This run uses the ASAP7 PDK with modified .lib files. The gates' delay, capacitance and power values were changed, so the results differ from those of the original ASAP7. The other PDK files (.lef, .gds, wire RC) are unchanged.

File: src/rtl/dmem_pkg.sv
// rtl/dmem_pkg.sv - shared types and constants for the data-memory arbiter
package dmem_pkg;

  typedef enum logic [1:0] {
    IDLE  = 2'd0,
    ISSUE = 2'd1,
    WAIT  = 2'd2,
    RESP  = 2'd3
  } state_t;

  localparam logic PORT_D = 1'b0;
  localparam logic PORT_F = 1'b1;

  // Y86 status codes raised downstream from d_err/f_err
  localparam logic [2:0] AOK = 3'd1;
  localparam logic [2:0] HLT = 3'd2;
  localparam logic [2:0] ADR = 3'd3;
  localparam logic [2:0] INS = 3'd4;

  // Full-width compare so that large addresses never alias into the RAM
  function automatic logic addr_out_of_range(input logic [63:0] addr, input int words);
    return addr >= 64'(words);
  endfunction

endpackage

File: src/rtl/dmem_grant_sel.sv
// rtl/dmem_grant_sel.sv - data-priority winner select with fetch starvation guard
module dmem_grant_sel
  import dmem_pkg::*;
#(
  parameter int STARVE_MAX = 4
) (
  input  logic clk,
  input  logic reset,
  input  logic d_req,
  input  logic f_req,
  input  logic grant_fire,
  input  logic grant_port,
  output logic grant_port_next
);

  logic [3:0] starve_cnt;

  always_comb begin
    grant_port_next = PORT_D;
    if (f_req && (!d_req || starve_cnt == 4'(STARVE_MAX))) begin
      grant_port_next = PORT_F;
    end
  end

  // Only data grants that actually held off a waiting fetch count toward starvation
  always_ff @(posedge clk) begin
    if (reset) begin
      starve_cnt <= 4'd0;
    end else if (grant_fire) begin
      if (grant_port == PORT_F || !f_req) begin
        starve_cnt <= 4'd0;
      end else begin
        starve_cnt <= starve_cnt + 4'd1;
      end
    end
  end

endmodule

File: src/rtl/dmem_arbiter.sv
// rtl/dmem_arbiter.sv - shares one fixed-latency 64-bit RAM between fetch and memory stages
module dmem_arbiter
  import dmem_pkg::*;
#(
  parameter int MEM_WORDS  = 8192,
  parameter int MEM_LAT    = 1,
  parameter int STARVE_MAX = 4,
  localparam int AW = $clog2(MEM_WORDS)
) (
  input  logic          clk,
  input  logic          reset,
  input  logic          d_req,
  input  logic          d_we,
  input  logic [63:0]   d_addr,
  input  logic [63:0]   d_wdata,
  output logic          d_ack,
  output logic [63:0]   d_rdata,
  output logic          d_err,
  input  logic          f_req,
  input  logic [63:0]   f_addr,
  output logic          f_ack,
  output logic [63:0]   f_rdata,
  output logic          f_err,
  output logic          mem_en,
  output logic          mem_we,
  output logic [AW-1:0] mem_addr,
  output logic [63:0]   mem_wdata,
  input  logic [63:0]   mem_rdata
);

  state_t        state, state_next;
  logic          lat_port, lat_we, lat_err;
  logic [AW-1:0] lat_addr;
  logic [63:0]   lat_wdata;
  logic [3:0]    wait_cnt;
  logic [63:0]   d_rdata_q, f_rdata_q;
  logic          d_err_q, f_err_q;

  logic          grant_fire, grant_port_next, sel_err;
  logic [63:0]   sel_addr, resp_rdata;

  assign grant_fire = (state == IDLE) && (d_req || f_req);
  assign sel_addr   = (grant_port_next == PORT_F) ? f_addr : d_addr;
  assign sel_err    = addr_out_of_range(sel_addr, MEM_WORDS);

  dmem_grant_sel #(
    .STARVE_MAX(STARVE_MAX)
  ) u_grant_sel (
    .clk            (clk),
    .reset          (reset),
    .d_req          (d_req),
    .f_req          (f_req),
    .grant_fire     (grant_fire),
    .grant_port     (grant_port_next),
    .grant_port_next(grant_port_next)
  );

  always_ff @(posedge clk) begin
    if (reset) begin
      state     <= IDLE;
      lat_port  <= PORT_D;
      lat_we    <= 1'b0;
      lat_err   <= 1'b0;
      lat_addr  <= '0;
      lat_wdata <= '0;
      wait_cnt  <= 4'd0;
      d_rdata_q <= '0;
      f_rdata_q <= '0;
      d_err_q   <= 1'b0;
      f_err_q   <= 1'b0;
    end else begin
      state <= state_next;
      if (grant_fire) begin
        lat_port  <= grant_port_next;
        lat_we    <= (grant_port_next == PORT_D) && d_we;
        lat_err   <= sel_err;
        lat_addr  <= sel_addr[AW-1:0];
        lat_wdata <= (grant_port_next == PORT_D) ? d_wdata : 64'd0;
      end
      if (state == ISSUE) begin
        wait_cnt <= 4'(MEM_LAT - 1);
      end else if (state == WAIT) begin
        wait_cnt <= wait_cnt - 4'd1;
      end
      // Hold the last response so rdata/err stay stable between acks
      if (state == RESP) begin
        if (lat_port == PORT_D) begin
          d_rdata_q <= resp_rdata;
          d_err_q   <= lat_err;
        end else begin
          f_rdata_q <= resp_rdata;
          f_err_q   <= lat_err;
        end
      end
    end
  end

  always_comb begin
    state_next = state;
    case (state)
      IDLE:    if (grant_fire) state_next = sel_err ? RESP : ISSUE;
      ISSUE:   state_next = (MEM_LAT == 1) ? RESP : WAIT;
      WAIT:    if (wait_cnt <= 4'd1) state_next = RESP;
      RESP:    state_next = IDLE;
      default: state_next = IDLE;
    endcase
  end

  always_comb begin
    resp_rdata = (lat_we || lat_err) ? 64'd0 : mem_rdata;
    d_ack      = (state == RESP) && (lat_port == PORT_D);
    f_ack      = (state == RESP) && (lat_port == PORT_F);
    d_rdata    = d_ack ? resp_rdata : d_rdata_q;
    f_rdata    = f_ack ? resp_rdata : f_rdata_q;
    d_err      = d_ack ? lat_err : d_err_q;
    f_err      = f_ack ? lat_err : f_err_q;
    mem_en     = (state == ISSUE);
    mem_we     = (state == ISSUE) && lat_we;
    mem_addr   = lat_addr;
    mem_wdata  = lat_wdata;
  end

endmodule

File: config.mk
export PLATFORM = asap7
export DESIGN_NAME = dmem_arbiter
export DESIGN_NICKNAME = d
export VERILOG_FILES = /design/src/rtl/dmem_pkg.sv /design/src/rtl/dmem_grant_sel.sv /design/src/rtl/dmem_arbiter.sv
export SDC_FILE = /design/constraint.sdc
export NUM_CORES = 1
export LEC_CHECK = 0
export BUFFER_PORTS_ARGS = -buffer_cell BUFx2_ASAP7_75t_R
export CAP_MARGIN = 20
export CORE_ASPECT_RATIO = 0.7
export CORE_MARGIN = 1.5
export CORE_UTILIZATION = 46
export CORNER = WC
export DETAILED_ROUTE_END_ITERATION = 8
export HOLD_SLACK_MARGIN = 8.0
export PLACE_DENSITY = 0.76
export SYNTH_ARGS = -nofsm -noshare
export SYNTH_HDL_FRONTEND = slang
export SYNTH_HIERARCHICAL = 1
export SYNTH_MINIMUM_KEEP_SIZE = 0
export SYNTH_SLANG_ARGS = --single-unit
export WC_NLDM_LIB_FILES = /design/modified/asap7sc7p5t_AO_RVT_SS_nldm_211120.lib /design/modified/asap7sc7p5t_INVBUF_RVT_SS_nldm_220122.lib /design/modified/asap7sc7p5t_OA_RVT_SS_nldm_211120.lib /design/modified/asap7sc7p5t_SIMPLE_RVT_SS_nldm_211120.lib /design/modified/asap7sc7p5t_SEQ_RVT_SS_nldm_220123.lib
File: constraint.sdc
# times in ps, capacitances in fF
create_clock -name clk -period 550 [get_ports clk]
set_input_delay 82.5 -clock clk [delete_from_list [all_inputs] [get_ports clk]]
set_output_delay 82.5 -clock clk [all_outputs]
set_load 10 [all_outputs]
File: asap7_excerpts/config.mk
# Excerpt of asap7/config.mk
# The design's config.mk overrides what is set with ?=.
export DONT_USE_CELLS          = *x1p*_ASAP7* *xp*_ASAP7*
export DONT_USE_CELLS          += SDF* ICG*
export MIN_ROUTING_LAYER       ?= M2
export MIN_CLK_ROUTING_LAYER   ?= M4
export MAX_ROUTING_LAYER       ?= M7
File: asap7_excerpts/tech.lef
# Excerpt of asap7/lef/asap7_tech_1x_201209.lef
LAYER M1
  TYPE ROUTING ;
  DIRECTION VERTICAL ;
  PITCH 0.036 ;
  WIDTH 0.018 ;
END M1
LAYER M2
  TYPE ROUTING ;
  DIRECTION HORIZONTAL ;
  WIDTH 0.018 ;
  PITCH 0.045 0.036 ;
END M2
LAYER M3
  TYPE ROUTING ;
  DIRECTION VERTICAL ;
  PITCH 0.036 ;
  WIDTH 0.018 ;
END M3
LAYER M4
  TYPE ROUTING ;
  DIRECTION HORIZONTAL ;
  PITCH 0.048 ;
  WIDTH 0.024 ;
END M4
LAYER M5
  TYPE ROUTING ;
  DIRECTION VERTICAL ;
  PITCH 0.048 ;
  WIDTH 0.024 ;
END M5
LAYER M6
  TYPE ROUTING ;
  DIRECTION HORIZONTAL ;
  PITCH 0.064 ;
  WIDTH 0.032 ;
END M6
LAYER M7
  TYPE ROUTING ;
  DIRECTION VERTICAL ;
  PITCH 0.064 ;
  WIDTH 0.032 ;
  TYPE ROUTING ;
  DIRECTION VERTICAL ;
END M7
# Excerpt of asap7/lef/asap7sc7p5t_28_R_1x_220121a.lef
SITE asap7sc7p5t
  CLASS CORE ;
  SIZE 0.054 BY 0.270 ;
END asap7sc7p5t
File: asap7_excerpts/setRC.tcl
# Excerpt of asap7/setRC.tcl
# Resistance in kohm and capacitance in fF, per um of wire. Final timing uses extracted values instead.
set_layer_rc -layer M2 -resistance 4.62311E-02 -capacitance 1.84542E-01
set_layer_rc -layer M3 -resistance 3.63251E-02 -capacitance 1.53955E-01
set_layer_rc -layer M4 -resistance 2.03083E-02 -capacitance 1.89434E-01
set_layer_rc -layer M5 -resistance 1.93005E-02 -capacitance 1.71593E-01
set_layer_rc -layer M6 -resistance 1.18619E-02 -capacitance 1.76146E-01
set_layer_rc -layer M7 -resistance 1.25311E-02 -capacitance 1.47030E-01
set_wire_rc -signal -resistance 3.23151E-02 -capacitance 1.73323E-01
set_wire_rc -clock -resistance 5.13971E-02 -capacitance 1.44549E-01
File: asap7_excerpts/modified/cells.lib
/* modified .lib: these are not the original PDK's values */
/* An excerpt, not the whole library; the values are the modified ones that the flow read. Cells:
   for some kinds of gate, the type with the most total area after synthesis. Some cells of the
   worst setup path after synthesis are included. Delay tables are given for some arcs of that path,
   cut to the rows and columns near its slews and loads. Where several tables fit an arc's edges,
   the slowest sets its delay; tables that set no delay on this path are left out. Further tables
   are examples, with their first few index points only. Units and nominal conditions, the same in
   each file, are given once. Other cells, attributes and tables are omitted. */
/* /design/modified/asap7sc7p5t_AO_RVT_SS_nldm_211120.lib (modified) */
library (asap7sc7p5t_AO_RVT_SS_nldm_211120) {
  delay_model : table_lookup;
  capacitive_load_unit (1,ff);
  leakage_power_unit : "1pW";
  time_unit : "1ps";
  voltage_unit : "1V";
  input_threshold_pct_fall : 50;
  input_threshold_pct_rise : 50;
  nom_voltage : 0.63;
  output_threshold_pct_fall : 50;
  output_threshold_pct_rise : 50;
  slew_lower_threshold_pct_fall : 10;
  slew_lower_threshold_pct_rise : 10;
  slew_upper_threshold_pct_fall : 90;
  slew_upper_threshold_pct_rise : 90;
  lu_table_template (delay_template_7x7_x1) {
    variable_1 : input_net_transition;
    variable_2 : total_output_net_capacitance;
  }
  power_lut_template (power_template_7x7_x1) {
    variable_1 : input_transition_time;
    variable_2 : total_output_net_capacitance;
  }
  cell (AO21x1_ASAP7_75t_R) {
    area : 0.08748;
    leakage_power () {
      value : 1467.92;
    }
    pin (Y) {
      direction : output;
      function : "(A1 * A2) + (B)";
      internal_power () {
        related_pin : "B";
        when : "(!A1 * !A2)";
        rise_power (power_template_7x7_x1) {
          index_1 ("5, 10");
          index_2 ("0.72, 1.44");
          values ( \
            "0.138713, 0.143264", \
            "0.134695, 0.139422" \
          );
        }
      }
    }
    pin (A1) {
      direction : input;
      capacitance : 0.375589;
    }
    pin (A2) {
      direction : input;
      capacitance : 0.385624;
    }
    pin (B) {
      direction : input;
      capacitance : 0.386273;
    }
  }
  cell (AO222x2_ASAP7_75t_R) {
    area : 0.17496;
    pin (Y) {
      direction : output;
      function : "(A1 * A2) + (B1 * B2) + (C1 * C2)";
      timing () {
        related_pin : "C2";
        timing_sense : positive_unate;
        timing_type : combinational;
        when : "(A1 * !A2 * B1 * !B2 * C1)";
        cell_fall (delay_template_7x7_x1) {
          index_1 ("10, 20, 40");
          index_2 ("1.44, 2.88");
          values ( \
            "58.0575, 64.4409", \
            "60.2843, 66.6602", \
            "65.0337, 71.4037" \
          );
        }
      }
    }
    pin (A1) {
      direction : input;
      capacitance : 0.369287;
    }
    pin (A2) {
      direction : input;
      capacitance : 0.347511;
    }
    pin (B1) {
      direction : input;
      capacitance : 0.367045;
    }
    pin (B2) {
      direction : input;
      capacitance : 0.335977;
    }
    pin (C1) {
      direction : input;
      capacitance : 0.399636;
    }
    pin (C2) {
      direction : input;
      capacitance : 0.367977;
    }
  }
}
/* /design/modified/asap7sc7p5t_INVBUF_RVT_SS_nldm_220122.lib (modified) */
library (asap7sc7p5t_INVBUF_RVT_SS_nldm_211120) {
  lu_table_template (delay_template_7x7_x1) {
    variable_1 : input_net_transition;
    variable_2 : total_output_net_capacitance;
  }
  cell (BUFx2_ASAP7_75t_R) {
    area : 0.0729;
    leakage_power () {
      value : 1678.45;
    }
    pin (Y) {
      direction : output;
      function : "A";
    }
    pin (A) {
      direction : input;
      capacitance : 0.481175;
    }
  }
  cell (BUFx6f_ASAP7_75t_R) {
    area : 0.1458;
    pin (Y) {
      direction : output;
      function : "A";
      timing () {
        related_pin : "A";
        timing_sense : positive_unate;
        timing_type : combinational;
        cell_rise (delay_template_7x7_x1) {
          index_1 ("10, 20, 40");
          index_2 ("2.88, 5.76");
          values ( \
            "23.1085, 27.0763", \
            "26.873, 30.7419", \
            "33.6597, 37.5039" \
          );
        }
      }
    }
    pin (A) {
      direction : input;
      capacitance : 1.06328;
    }
  }
  cell (INVx1_ASAP7_75t_R) {
    area : 0.04374;
    leakage_power () {
      value : 784.945;
    }
    pin (Y) {
      direction : output;
      function : "!A";
    }
    pin (A) {
      direction : input;
      capacitance : 0.480376;
    }
  }
  cell (INVx3_ASAP7_75t_R) {
    area : 0.0729;
    pin (Y) {
      direction : output;
      function : "!A";
      timing () {
        related_pin : "A";
        timing_sense : negative_unate;
        timing_type : combinational;
        cell_fall (delay_template_7x7_x1) {
          index_1 ("5, 10, 20");
          index_2 ("1.44, 2.88");
          values ( \
            "10.4639, 14.2373", \
            "13.4048, 17.0401", \
            "17.729, 22.7313" \
          );
        }
      }
    }
    pin (A) {
      direction : input;
      capacitance : 1.363;
    }
  }
}
/* /design/modified/asap7sc7p5t_OA_RVT_SS_nldm_211120.lib (modified) */
library (asap7sc7p5t_OA_RVT_SS_nldm_211120) {
  lu_table_template (delay_template_7x7_x1) {
    variable_1 : input_net_transition;
    variable_2 : total_output_net_capacitance;
  }
  cell (OA211x2_ASAP7_75t_R) {
    area : 0.11664;
    pin (Y) {
      direction : output;
      function : "(A1 * B * C) + (A2 * B * C)";
      timing () {
        related_pin : "A1";
        timing_sense : positive_unate;
        timing_type : combinational;
        cell_fall (delay_template_7x7_x1) {
          index_1 ("20, 40, 80");
          index_2 ("1.44, 2.88");
          values ( \
            "60.5823, 67.6555", \
            "65.9879, 73.0667", \
            "76.5203, 83.6671" \
          );
        }
      }
    }
    pin (A1) {
      direction : input;
      capacitance : 0.470619;
    }
    pin (A2) {
      direction : input;
      capacitance : 0.500659;
    }
    pin (B) {
      direction : input;
      capacitance : 0.37954;
    }
    pin (C) {
      direction : input;
      capacitance : 0.390162;
    }
  }
  cell (OA21x2_ASAP7_75t_R) {
    area : 0.10206;
    leakage_power () {
      value : 2021.5;
    }
    pin (Y) {
      direction : output;
      function : "(A1 * B) + (A2 * B)";
    }
    pin (A1) {
      direction : input;
      capacitance : 0.533525;
    }
    pin (A2) {
      direction : input;
      capacitance : 0.564641;
    }
    pin (B) {
      direction : input;
      capacitance : 0.552872;
    }
  }
}
/* /design/modified/asap7sc7p5t_SIMPLE_RVT_SS_nldm_211120.lib (modified) */
library (asap7sc7p5t_SIMPLE_RVT_SS_nldm_211120) {
  lu_table_template (delay_template_7x7_x1) {
    variable_1 : input_net_transition;
    variable_2 : total_output_net_capacitance;
  }
  power_lut_template (power_template_7x7_x1) {
    variable_1 : input_transition_time;
    variable_2 : total_output_net_capacitance;
  }
  cell (AND2x2_ASAP7_75t_R) {
    area : 0.08748;
    leakage_power () {
      value : 2484.31;
    }
    pin (Y) {
      direction : output;
      function : "(A * B)";
      internal_power () {
        related_pin : "B";
        rise_power (power_template_7x7_x1) {
          index_1 ("5, 10");
          index_2 ("1.44, 2.88, 5.76");
          values ( \
            "0.162452, 0.169531, 0.175817", \
            "0.160465, 0.167075, 0.173533" \
          );
        }
      }
    }
    pin (A) {
      direction : input;
      capacitance : 0.425121;
    }
    pin (B) {
      direction : input;
      capacitance : 0.465869;
    }
  }
  cell (AND4x2_ASAP7_75t_R) {
    area : 0.11664;
    pin (Y) {
      direction : output;
      function : "(A * B * C * D)";
      timing () {
        related_pin : "C";
        timing_sense : positive_unate;
        timing_type : combinational;
        cell_rise (delay_template_7x7_x1) {
          index_1 ("20, 40");
          index_2 ("1.44, 2.88");
          values ( \
            "81.1924, 92.1281", \
            "87.0296, 97.9807" \
          );
        }
      }
    }
    pin (A) {
      direction : input;
      capacitance : 0.524322;
    }
    pin (B) {
      direction : input;
      capacitance : 0.484638;
    }
    pin (C) {
      direction : input;
      capacitance : 0.48119;
    }
    pin (D) {
      direction : input;
      capacitance : 0.49798;
    }
  }
  cell (NAND2x1_ASAP7_75t_R) {
    area : 0.08748;
    leakage_power () {
      value : 1009.7;
    }
    pin (Y) {
      direction : output;
      function : "(!A) + (!B)";
      timing () {
        related_pin : "A";
        timing_sense : negative_unate;
        timing_type : combinational;
        cell_rise (delay_template_7x7_x1) {
          index_1 ("5, 10");
          index_2 ("0.72, 1.44, 2.88");
          values ( \
            "13.8885, 18.2924, 26.9145", \
            "15.414, 19.8557, 28.5137" \
          );
        }
      }
    }
    pin (A) {
      direction : input;
      capacitance : 0.980393;
    }
    pin (B) {
      direction : input;
      capacitance : 0.979911;
    }
  }
  cell (NOR2x1_ASAP7_75t_R) {
    area : 0.08748;
    leakage_power () {
      value : 1433.68;
    }
    pin (Y) {
      direction : output;
      function : "(!A * !B)";
      timing () {
        related_pin : "A";
        timing_sense : negative_unate;
        timing_type : combinational;
        cell_rise (delay_template_7x7_x1) {
          index_1 ("5, 10");
          index_2 ("0.72, 1.44");
          values ( \
            "21.6143, 28.8219", \
            "24.144, 31.4052" \
          );
        }
      }
    }
    pin (A) {
      direction : input;
      capacitance : 0.73336;
    }
    pin (B) {
      direction : input;
      capacitance : 0.74541;
    }
  }
  cell (OR4x1_ASAP7_75t_R) {
    area : 0.10206;
    leakage_power () {
      value : 795.372;
    }
    pin (Y) {
      direction : output;
      function : "(A) + (B) + (C) + (D)";
    }
    pin (A) {
      direction : input;
      capacitance : 0.559528;
    }
    pin (B) {
      direction : input;
      capacitance : 0.514979;
    }
    pin (C) {
      direction : input;
      capacitance : 0.510912;
    }
    pin (D) {
      direction : input;
      capacitance : 0.530195;
    }
  }
  cell (OR5x1_ASAP7_75t_R) {
    area : 0.11664;
    pin (Y) {
      direction : output;
      function : "(A) + (B) + (C) + (D) + (E)";
      timing () {
        related_pin : "D";
        timing_sense : positive_unate;
        timing_type : combinational;
        cell_fall (delay_template_7x7_x1) {
          index_1 ("5, 10, 20, 40");
          index_2 ("0.72, 1.44, 2.88");
          values ( \
            "68.1551, 75.099, 86.0576", \
            "69.257, 76.202, 87.1572", \
            "71.169, 78.1125, 89.0781", \
            "74.3948, 81.3327, 92.2908" \
          );
        }
      }
    }
    pin (A) {
      direction : input;
      capacitance : 0.487889;
    }
    pin (B) {
      direction : input;
      capacitance : 0.439086;
    }
    pin (C) {
      direction : input;
      capacitance : 0.437526;
    }
    pin (D) {
      direction : input;
      capacitance : 0.438819;
    }
    pin (E) {
      direction : input;
      capacitance : 0.476387;
    }
  }
  cell (XNOR2x2_ASAP7_75t_R) {
    area : 0.16038;
    leakage_power () {
      value : 3214.36;
    }
    pin (Y) {
      direction : output;
      function : "(A * B) + (!A * !B)";
      timing () {
        related_pin : "A";
        timing_sense : positive_unate;
        timing_type : combinational;
        when : "B";
        cell_rise (delay_template_7x7_x1) {
          index_1 ("5, 10");
          index_2 ("1.44, 2.88");
          values ( \
            "28.0365, 33.2107", \
            "29.2001, 34.376" \
          );
        }
      }
    }
    pin (A) {
      direction : input;
      capacitance : 0.884147;
    }
    pin (B) {
      direction : input;
      capacitance : 0.841615;
    }
  }
}
/* /design/modified/asap7sc7p5t_SEQ_RVT_SS_nldm_220123.lib (modified) */
library (asap7sc7p5t_SEQ_RVT_SS_nldm_220123) {
  lu_table_template (delay_template_7x7) {
    variable_1 : input_net_transition;
    variable_2 : total_output_net_capacitance;
  }
  power_lut_template (passive_power_template_7x1) {
    variable_1 : input_transition_time;
  }
  cell (DFFHQNx1_ASAP7_75t_R) {
    area : 0.2916;
    leakage_power () {
      value : 3966.78;
    }
    pin (QN) {
      direction : output;
      function : "IQN";
      timing () {
        related_pin : "CLK";
        timing_sense : non_unate;
        timing_type : rising_edge;
        cell_fall (delay_template_7x7) {
          index_1 ("5, 10");
          index_2 ("1.44, 2.88, 5.76");
          values ( \
            "88.8392, 103.879, 125.774", \
            "90.9191, 105.974, 127.875" \
          );
        }
      }
    }
    pin (CLK) {
      direction : input;
      capacitance : 0.410907;
      internal_power () {
        when : "(!D * !QN)";
        fall_power (passive_power_template_7x1) {
          index_1 ("5, 10");
          values ( \
            "0.713057, 0.709734" \
          );
        }
      }
    }
    pin (D) {
      direction : input;
      capacitance : 0.482748;
    }
    ff (IQN,IQNN) {
      clocked_on : "CLK";
      next_state : "!D";
    }
  }
}
(results with the modified .lib)
# Word level (Yosys, flattened, before mapping)
# Index checks and enable logic that the tools add are counted.
# Widths: inputs -> output; s select.
[word_totals] register_bits=220 latchBits=0 mem_bits_rw=0 rom_bits=0 inputBits=261 out_inout_bits=211 mem_count=0
[classes] add_sub_neg=2 mul=0 div=0 magnitude_cmp=2 n_eq_ne=6 n_shift=0 muxes=13 bitwise=2 reduce_logical=17
[op_table] operator="$mux 64" count=5
[op_table] operator="$ge 64x14->1 const B" count=1
[op_table] operator="$pmux 2 s4" count=1
[op_table] operator="$logic_and 1x1->1" count=6
[op_table] operator="$mux 2" count=3
[op_table] operator="$reduce_and 2->1" count=3
[op_table] operator="$add 4x1->4 const B" count=1
[op_table] operator="$eq 2x2->1 const B" count=2
[op_table] operator="$eq 4x3->1 const B" count=1
[op_table] operator="$le 4x1->1 const B" count=1
[op_table] operator="$logic_or 1x1->1" count=4
[op_table] operator="$mux 4" count=1
[op_table] operator="$sub 4x1->4 const B" count=1
[op_table] operator="$mux 1" count=3
[op_table] operator="$eq 2x1->1 const B" count=1
[op_table] operator="$logic_not 1->1" count=2
[op_table] operator="$logic_not 2->1" count=1
[op_table] operator="$ne 2x1->1 const B" count=1
[op_table] operator="$ne 2x2->1 const B" count=1
[op_table] operator="$not 1->1" count=2
[op_table] operator="$reduce_or 2->1" count=1

# Logic depth before layout (Yosys ltp)
[logic_depth] word_depth=9 mapped_depth=10

# Modules after synthesis
# The synthesis kept the hierarchy.
[modules_own_cells] module="dmem_arbiter" n_inst=1 cells_per_inst=1301 area_each_um2=155.860
[modules_own_cells] module="dmem_grant_sel" n_inst=1 cells_per_inst=27 area_each_um2=3.455

# Least setup slack after synthesis
# Ideal clock, no wire load.
[synth_path] path_type="register to register" startpoint="reg u_grant_sel.starve_cnt[2]" endpoint="reg lat_err" t_arrival_ps=563.7 required_ps=537.5 path_slack_ps=-26.2 path_stages_with_launch=11 period_less_slack_ps=576.2 path_cell_list="DFFHQNx1 -> INVx3 -> AND4x2 -> OA21x2 -> BUFx6f -> INVx3 -> BUFx3 -> OR3x1 -> OR5x1 -> AO222x2 -> OA211x2"
[synth_via] elab_chain_cells=6
[synth_lines] item="start, declared" line_no="dmem_grant_sel.sv:16" text="logic [3:0] starve_cnt;"
[synth_lines] item="start signal, assigned" line_no="dmem_grant_sel.sv:33" text="starve_cnt <= starve_cnt + 4'd1;"
[synth_lines] item="$eq 4x3->1" line_no="dmem_grant_sel.sv:20" text="if (f_req && (!d_req || starve_cnt == 4'(STARVE_MAX))) begin"
[synth_lines] item="$logic_or 1x1->1" line_no="dmem_grant_sel.sv:20"
[synth_lines] item="$logic_and 1x1->1" line_no="dmem_grant_sel.sv:20"
[synth_lines] item="$mux 1" line_no="dmem_grant_sel.sv:20"
[synth_lines] item="net grant_port_next" line_no="dmem_arbiter.sv:39" text="logic grant_fire, grant_port_next, sel_err;"
[synth_lines] item="$mux 64" line_no="dmem_arbiter.sv:43" text="assign sel_addr = (grant_port_next == PORT_F) ? f_addr : d_addr;"
[synth_lines] item="$ge 64x14->1" line_no="dmem_pkg.sv:22" text="return addr >= 64'(words);"
[synth_lines] item="end signal, assigned" line_no="dmem_arbiter.sv:76" text="lat_err <= sel_err;"
[synth_lines] item="end, declared" line_no="dmem_arbiter.sv:32" text="logic lat_port, lat_we, lat_err;"
# The timed path passes the listed nets, and every way through them passes these cells.
# A chain may end at the register's enable or synchronous reset.

# Final worst setup path
[layout_path] startpoint="reg state[1]" endpoint="out d_rdata[31]"
[layout_via] elab_chain_cells=3
[layout_lines] item="start, declared" line_no="dmem_arbiter.sv:31" text="state_t state, state_next;"
[layout_lines] item="start signal, assigned" line_no="dmem_arbiter.sv:72" text="state <= state_next;"
[layout_lines] item="$eq 2x2->1" line_no="dmem_arbiter.sv:111" text="d_ack = (state == RESP) && (lat_port == PORT_D);"
[layout_lines] item="$logic_and 1x1->1" line_no="dmem_arbiter.sv:111"
[layout_lines] item="$mux 64" line_no="dmem_arbiter.sv:113" text="d_rdata = d_ack ? resp_rdata : d_rdata_q;"
[layout_lines] item="end, declared" line_no="dmem_arbiter.sv:17" text="output logic [63:0] d_rdata,"
# Every way passes these cells.

# The excerpt's cells in the synthesized netlist
[synth_cell_usage] cell="DFFHQNx1" count=220 total_area_um2=64.152
[synth_cell_usage] cell="AND2x2" count=209 total_area_um2=18.283
[synth_cell_usage] cell="AO21x1" count=147 total_area_um2=12.860
[synth_cell_usage] cell="NOR2x1" count=131 total_area_um2=11.460
[synth_cell_usage] cell="BUFx2" count=133 total_area_um2=9.696
[synth_cell_usage] cell="OA21x2" count=70 total_area_um2=7.144
[synth_cell_usage] cell="INVx1" count=91 total_area_um2=3.980
[synth_cell_usage] cell="OA211x2" count=17 total_area_um2=1.983
[synth_cell_usage] cell="OR4x1" count=19 total_area_um2=1.939
[synth_cell_usage] cell="NAND2x1" count=21 total_area_um2=1.837
[synth_cell_usage] cell="BUFx6f" count=8 total_area_um2=1.166
[synth_cell_usage] cell="OR5x1" count=10 total_area_um2=1.166
[synth_cell_usage] cell="AND4x2" count=4 total_area_um2=0.467
[synth_cell_usage] cell="INVx3" count=3 total_area_um2=0.219
[synth_cell_usage] cell="AO222x2" count=1 total_area_um2=0.175
[synth_cell_usage] cell="XNOR2x2" count=1 total_area_um2=0.160
[synth_cell_usage] cell="other types (16)" count=243 total_area_um2=22.628
[synth_cell_usage] cell="total" count=1328 total_area_um2=159.316

# Cell delays on the worst setup path before layout
# Ideal clock, no wire load.
[synth_launch] path_type="register to register" launch_clk_at_ps=0.0
[synth_arcs] cell="DFFHQNx1" arc="CLK to QN" edge_in_out="rise to fall" input_transition_ps=0.0 fanout=4 output_load_fF=3.07 arc_delay_ps=103.3
[synth_arcs] cell="INVx3" arc="A to Y" edge_in_out="fall to rise" input_transition_ps=65.3 fanout=2 output_load_fF=1.11 arc_delay_ps=29.0
[synth_arcs] cell="AND4x2" arc="C to Y" edge_in_out="rise to rise" input_transition_ps=35.5 fanout=1 output_load_fF=0.56 arc_delay_ps=79.1
[synth_arcs] cell="OA21x2" arc="A2 to Y" edge_in_out="rise to rise" input_transition_ps=31.8 fanout=2 output_load_fF=1.54 arc_delay_ps=44.8
[synth_arcs] cell="BUFx6f" arc="A to Y" edge_in_out="rise to rise" input_transition_ps=23.1 fanout=9 output_load_fF=5.28 arc_delay_ps=31.1
[synth_arcs] cell="INVx3" arc="A to Y" edge_in_out="rise to fall" input_transition_ps=19.5 fanout=2 output_load_fF=1.12 arc_delay_ps=16.4
[synth_arcs] cell="BUFx3" arc="A to Y" edge_in_out="fall to fall" input_transition_ps=15.0 fanout=10 output_load_fF=4.96 arc_delay_ps=36.8
[synth_arcs] cell="OR3x1" arc="A to Y" edge_in_out="fall to fall" input_transition_ps=24.6 fanout=1 output_load_fF=0.44 arc_delay_ps=41.5
[synth_arcs] cell="OR5x1" arc="D to Y" edge_in_out="fall to fall" input_transition_ps=15.8 fanout=1 output_load_fF=0.36 arc_delay_ps=66.9
[synth_arcs] cell="AO222x2" arc="C2 to Y" edge_in_out="fall to fall" input_transition_ps=21.7 fanout=2 output_load_fF=1.00 arc_delay_ps=58.8
[synth_arcs] cell="OA211x2" arc="A1 to Y" edge_in_out="fall to fall" input_transition_ps=21.2 fanout=1 output_load_fF=0.48 arc_delay_ps=56.2
[synth_capture] t_arrival_ps=563.7 required_ps=537.5 path_slack_ps=-26.2

(results with the modified .lib)
==> summary.txt <==
Status
  • Outcome: finished with violations
  • Failing checks: setup timing

Place
  • Hpwl dp: 3.43 mm
  • GPL Wtd Cong: 0.608
  • Placement Setup Slack: 10.0 ps
  • Port Buffers: 471
  • Placed cell area: 182 µm²

Power
  • Internal power: 0.000902 W
  • PD cells: 6100 nW/µm²
  • Leak: 3390 nW
  • Sequential share of power: 53.5%
  • Worst IR Drop VDD: 2.07 mV
  • Combinational share of power: 25.5%
  • Clock network power share: 20.9%
  • Switching Fraction: 25.3%
  • Net Sw Power: 0.000306 W

Final layout
  • # diodes: 0
  • Reg area: 64.2 µm²
  • Area Overhead vs Synth: 24.7%
  • Layout fillers: 1642
  • Layout cell share with drive strength beyond 1: 52.2%
  • Area occupied by multi-input gates: 72.5 µm²
  • Final nets: 1894
  • Post-route cell area: 199 µm²

Logic synthesis
  • Yosys Warn Count: 33
  • Synth area leader: DFFHQNx1
  • Synthesized Nets: 1589
  • Yosys cell types: 32
  • Register area share after synthesis: 40.3%
  • Most frequent cell after synthesis: DFFHQNx1
  • Netlist Area Pre-Place: 159 µm²
  • Ys flop type: DFFHQNx1
  • Cells taking the most area after synthesis: DFFHQNx1, AND2x2, AO21x1, AND3x1, NOR2x1
  • Syn Inst Count: 1328
  • Yosys top cell area share: 40.3%
  • Synth cell count leaders: DFFHQNx1, AND2x2, AO21x1
  • Synth Area per Inst: 0.120 µm²
  • FFs w/ async S/R, synth: 0%
  • Synthesized flop and latch total: 220

Timing
  • Period utilisation layout: 110%
  • Fmax: 1650 MHz
  • Actual slew at the worst max-slew pin: 195 ps
  • Worst slew margin: 39.0%
  • RSZ-0062 raised after global routing: true
  • Setup tns final: -5794 ps
  • Min cycle time layout: 605 ps
  • Final clock skew: 10.0 ps
  • Final setup viols: 154
  • Count of final hold-check violations: 0
  • Final worst setup slack: -54.9 ps
  • Max Slew Vio Count: 0

Worst setup path
  • Crit path cell chain: NOR2x2, AND2x6, BUFx12f, NOR2x1, AO21x1, BUFx4f
  • CP bufs+invs: 2
  • Worst setup path startpoint: state[1]
  • Worst r2r src: state[0]
  • Data arrival, critical path: 522 ps
  • Critical path endpoint category: output pin
  • CP max stage delay: 106 ps
  • Critical Path Start Type: flop
  • Crit Path Max Fanout: 36
  • Crit path kind: flop to output pin
  • Worst path top cell family by delay: simple AND/OR/NAND/NOR gates
  • Worst path required time: 468 ps
  • Slowest CP cell: DFFHQNx1

Floorplan
  • Full die area: 469 µm²
  • Die W: 25.2 µm
  • Die Height: 18.6 µm
  • Ports: 472
  • Core ar.: 342 µm²
  • Initial Util: 46.6%
  • Row Count: 57

CTS
  • CTS clk-pin slew, worst paths: 23 ps
  • Root Driver: BUFx8
  • CTS buffer count: 14
  • Clock Sink Count: 220
  • Clock buffer depth: 3
  • Worst skew pair latency: 117 ps
  • CTS tree: built
  • H-tree levels: 1

Route
  • Drt drc: 0
  • Residual antenna-violating net count after detailed routing: 0
  • Iter 0 DRT Violations: 244
  • Routed len/inst: 2.50 µm
  • Via count: 12066
  • DRT Pass-1 Iters: 4
  • Via density: 6.88
  • Drt total wl: 4.39 mm

Min path
  • Hold Crit Start: reset
  • Tightest Hold Check Type: input pin to flop

Global route
  • Largest net degree at the start of global routing: 87
  • Total gr overflow: 0
  • First-pass GRT wire length: 6.41 mm
  • All-Layer GR Usage: 10.8%
  • Vias in the first global route: 11336

Flow run
  • Maxcap violations: 0
## per-stage QoR
stage          utilization (%)  hold WS (ps)  std cells  power, W
3_5_place_dp              53.4           116       1723  0.000957
3_3_place_gp              53.4           113       1723  0.000955
2_1_floorplan                -          70.8       1328  0.000910
5_1_grt                   58.2          13.1       1755   0.00124
6_report                  58.2          15.6       1755   0.00121
4_1_cts                   57.0          11.7       1751   0.00121
## repair_timing
item | 4_1_cts | 5_1_grt
hold buffers | 1 | 0
setup buffers | 2 | 1
cloned | 1 | 3
hold endpoints to repair | 3 | 0
gates resized for setup | 274 | 112
setup endpoints to repair | 133 | 187
pin swaps | 3 | 1
## cell usage in the layout, fill, tap and decap left out, types with 3 or more instances in the layout
cell and instances:
OA211x2 17, BUFx16f 13, OA21x2 70, BUFx6f 121, OR3x1 9, AND4x2 4
AND2x2 209, DFFHQNx1 218, BUFx8 5, BUFx2 342, OR5x1 10, BUFx3 32
INVx6 3, AND3x1 132, AND4x1 3, BUFx4f 6, INVx1 91, INVx3 3
NAND2x1 21, OR4x1 19, INVx4 3, BUFx12f 9, NOR2x1 130, AO21x1 147
## cell type report
type	count	area share [%]
clock buffer	16	2.29
clock inverter	8	0.345
inverter	96	2.24
multi-input combinational	789	36.5
sequential	220	32.3
tap	114	1.67
timing repair buffer	512	24.6
## registers in the layout, summed over array words and instances (netlist names)
| register | flops |
|---|---|
| lat_port | 1 |
| lat_we | 1 |
| u_grant_sel/starve_cnt | 4 |
| mem_addr | 13 |
| wait_cnt | 4 |
| d_rdata_q | 64 |
| d_err_q | 1 |
| mem_wdata | 64 |
| f_err_q | 1 |
| state | 2 |
| lat_err | 1 |
| f_rdata_q | 64 |
## metal layers
metal	track usage [%]	vias to the layer above	wire (µm)
M1	-	4774	-
M2	21.5	6114	1530
M3	19.7	903	1850
M4	6.77	275	635
M5	5.32	0	386
M6	0	0	0
M7	0	-	0
## worst paths after layout
path	slack [ps]	endpoint	depth (start not counted)
worst max-delay path	-55	d_rdata[31]	6
worst min-delay path	16	wait_cnt[3]	3
worst max register to register	-4	mem_wdata[10]	7
worst min register to register	117	wait_cnt[3]	2
## power by group through the flow
stage	Clock, W	Combinational [W]	Sequential, W
2_1_floorplan	0	0.000243	0.000667
3_3_place_gp	0	0.000287	0.000668
3_5_place_dp	0	0.000289	0.000668
4_1_cts	0.000256	0.000302	0.000649
5_1_grt	0.000267	0.000319	0.000649
6_report	0.000254	0.000309	0.000649
## cells by family after synthesis
family / count (synthesis) / synth area share, %
AO/OA/AOI/OAI: 242 / 14.6
XOR/XNOR: 2 / 0.201
buffers and inverters: 319 / 14.4
flip-flops: 220 / 40.3
AND/OR/NAND/NOR: 545 / 30.6
## worst min-delay path, delay by kind of cell
family / cells / cell delay, ps
compound gates: 1 / 16
buf+inv: 2 / 56
(Power assumes the default switching activity.)
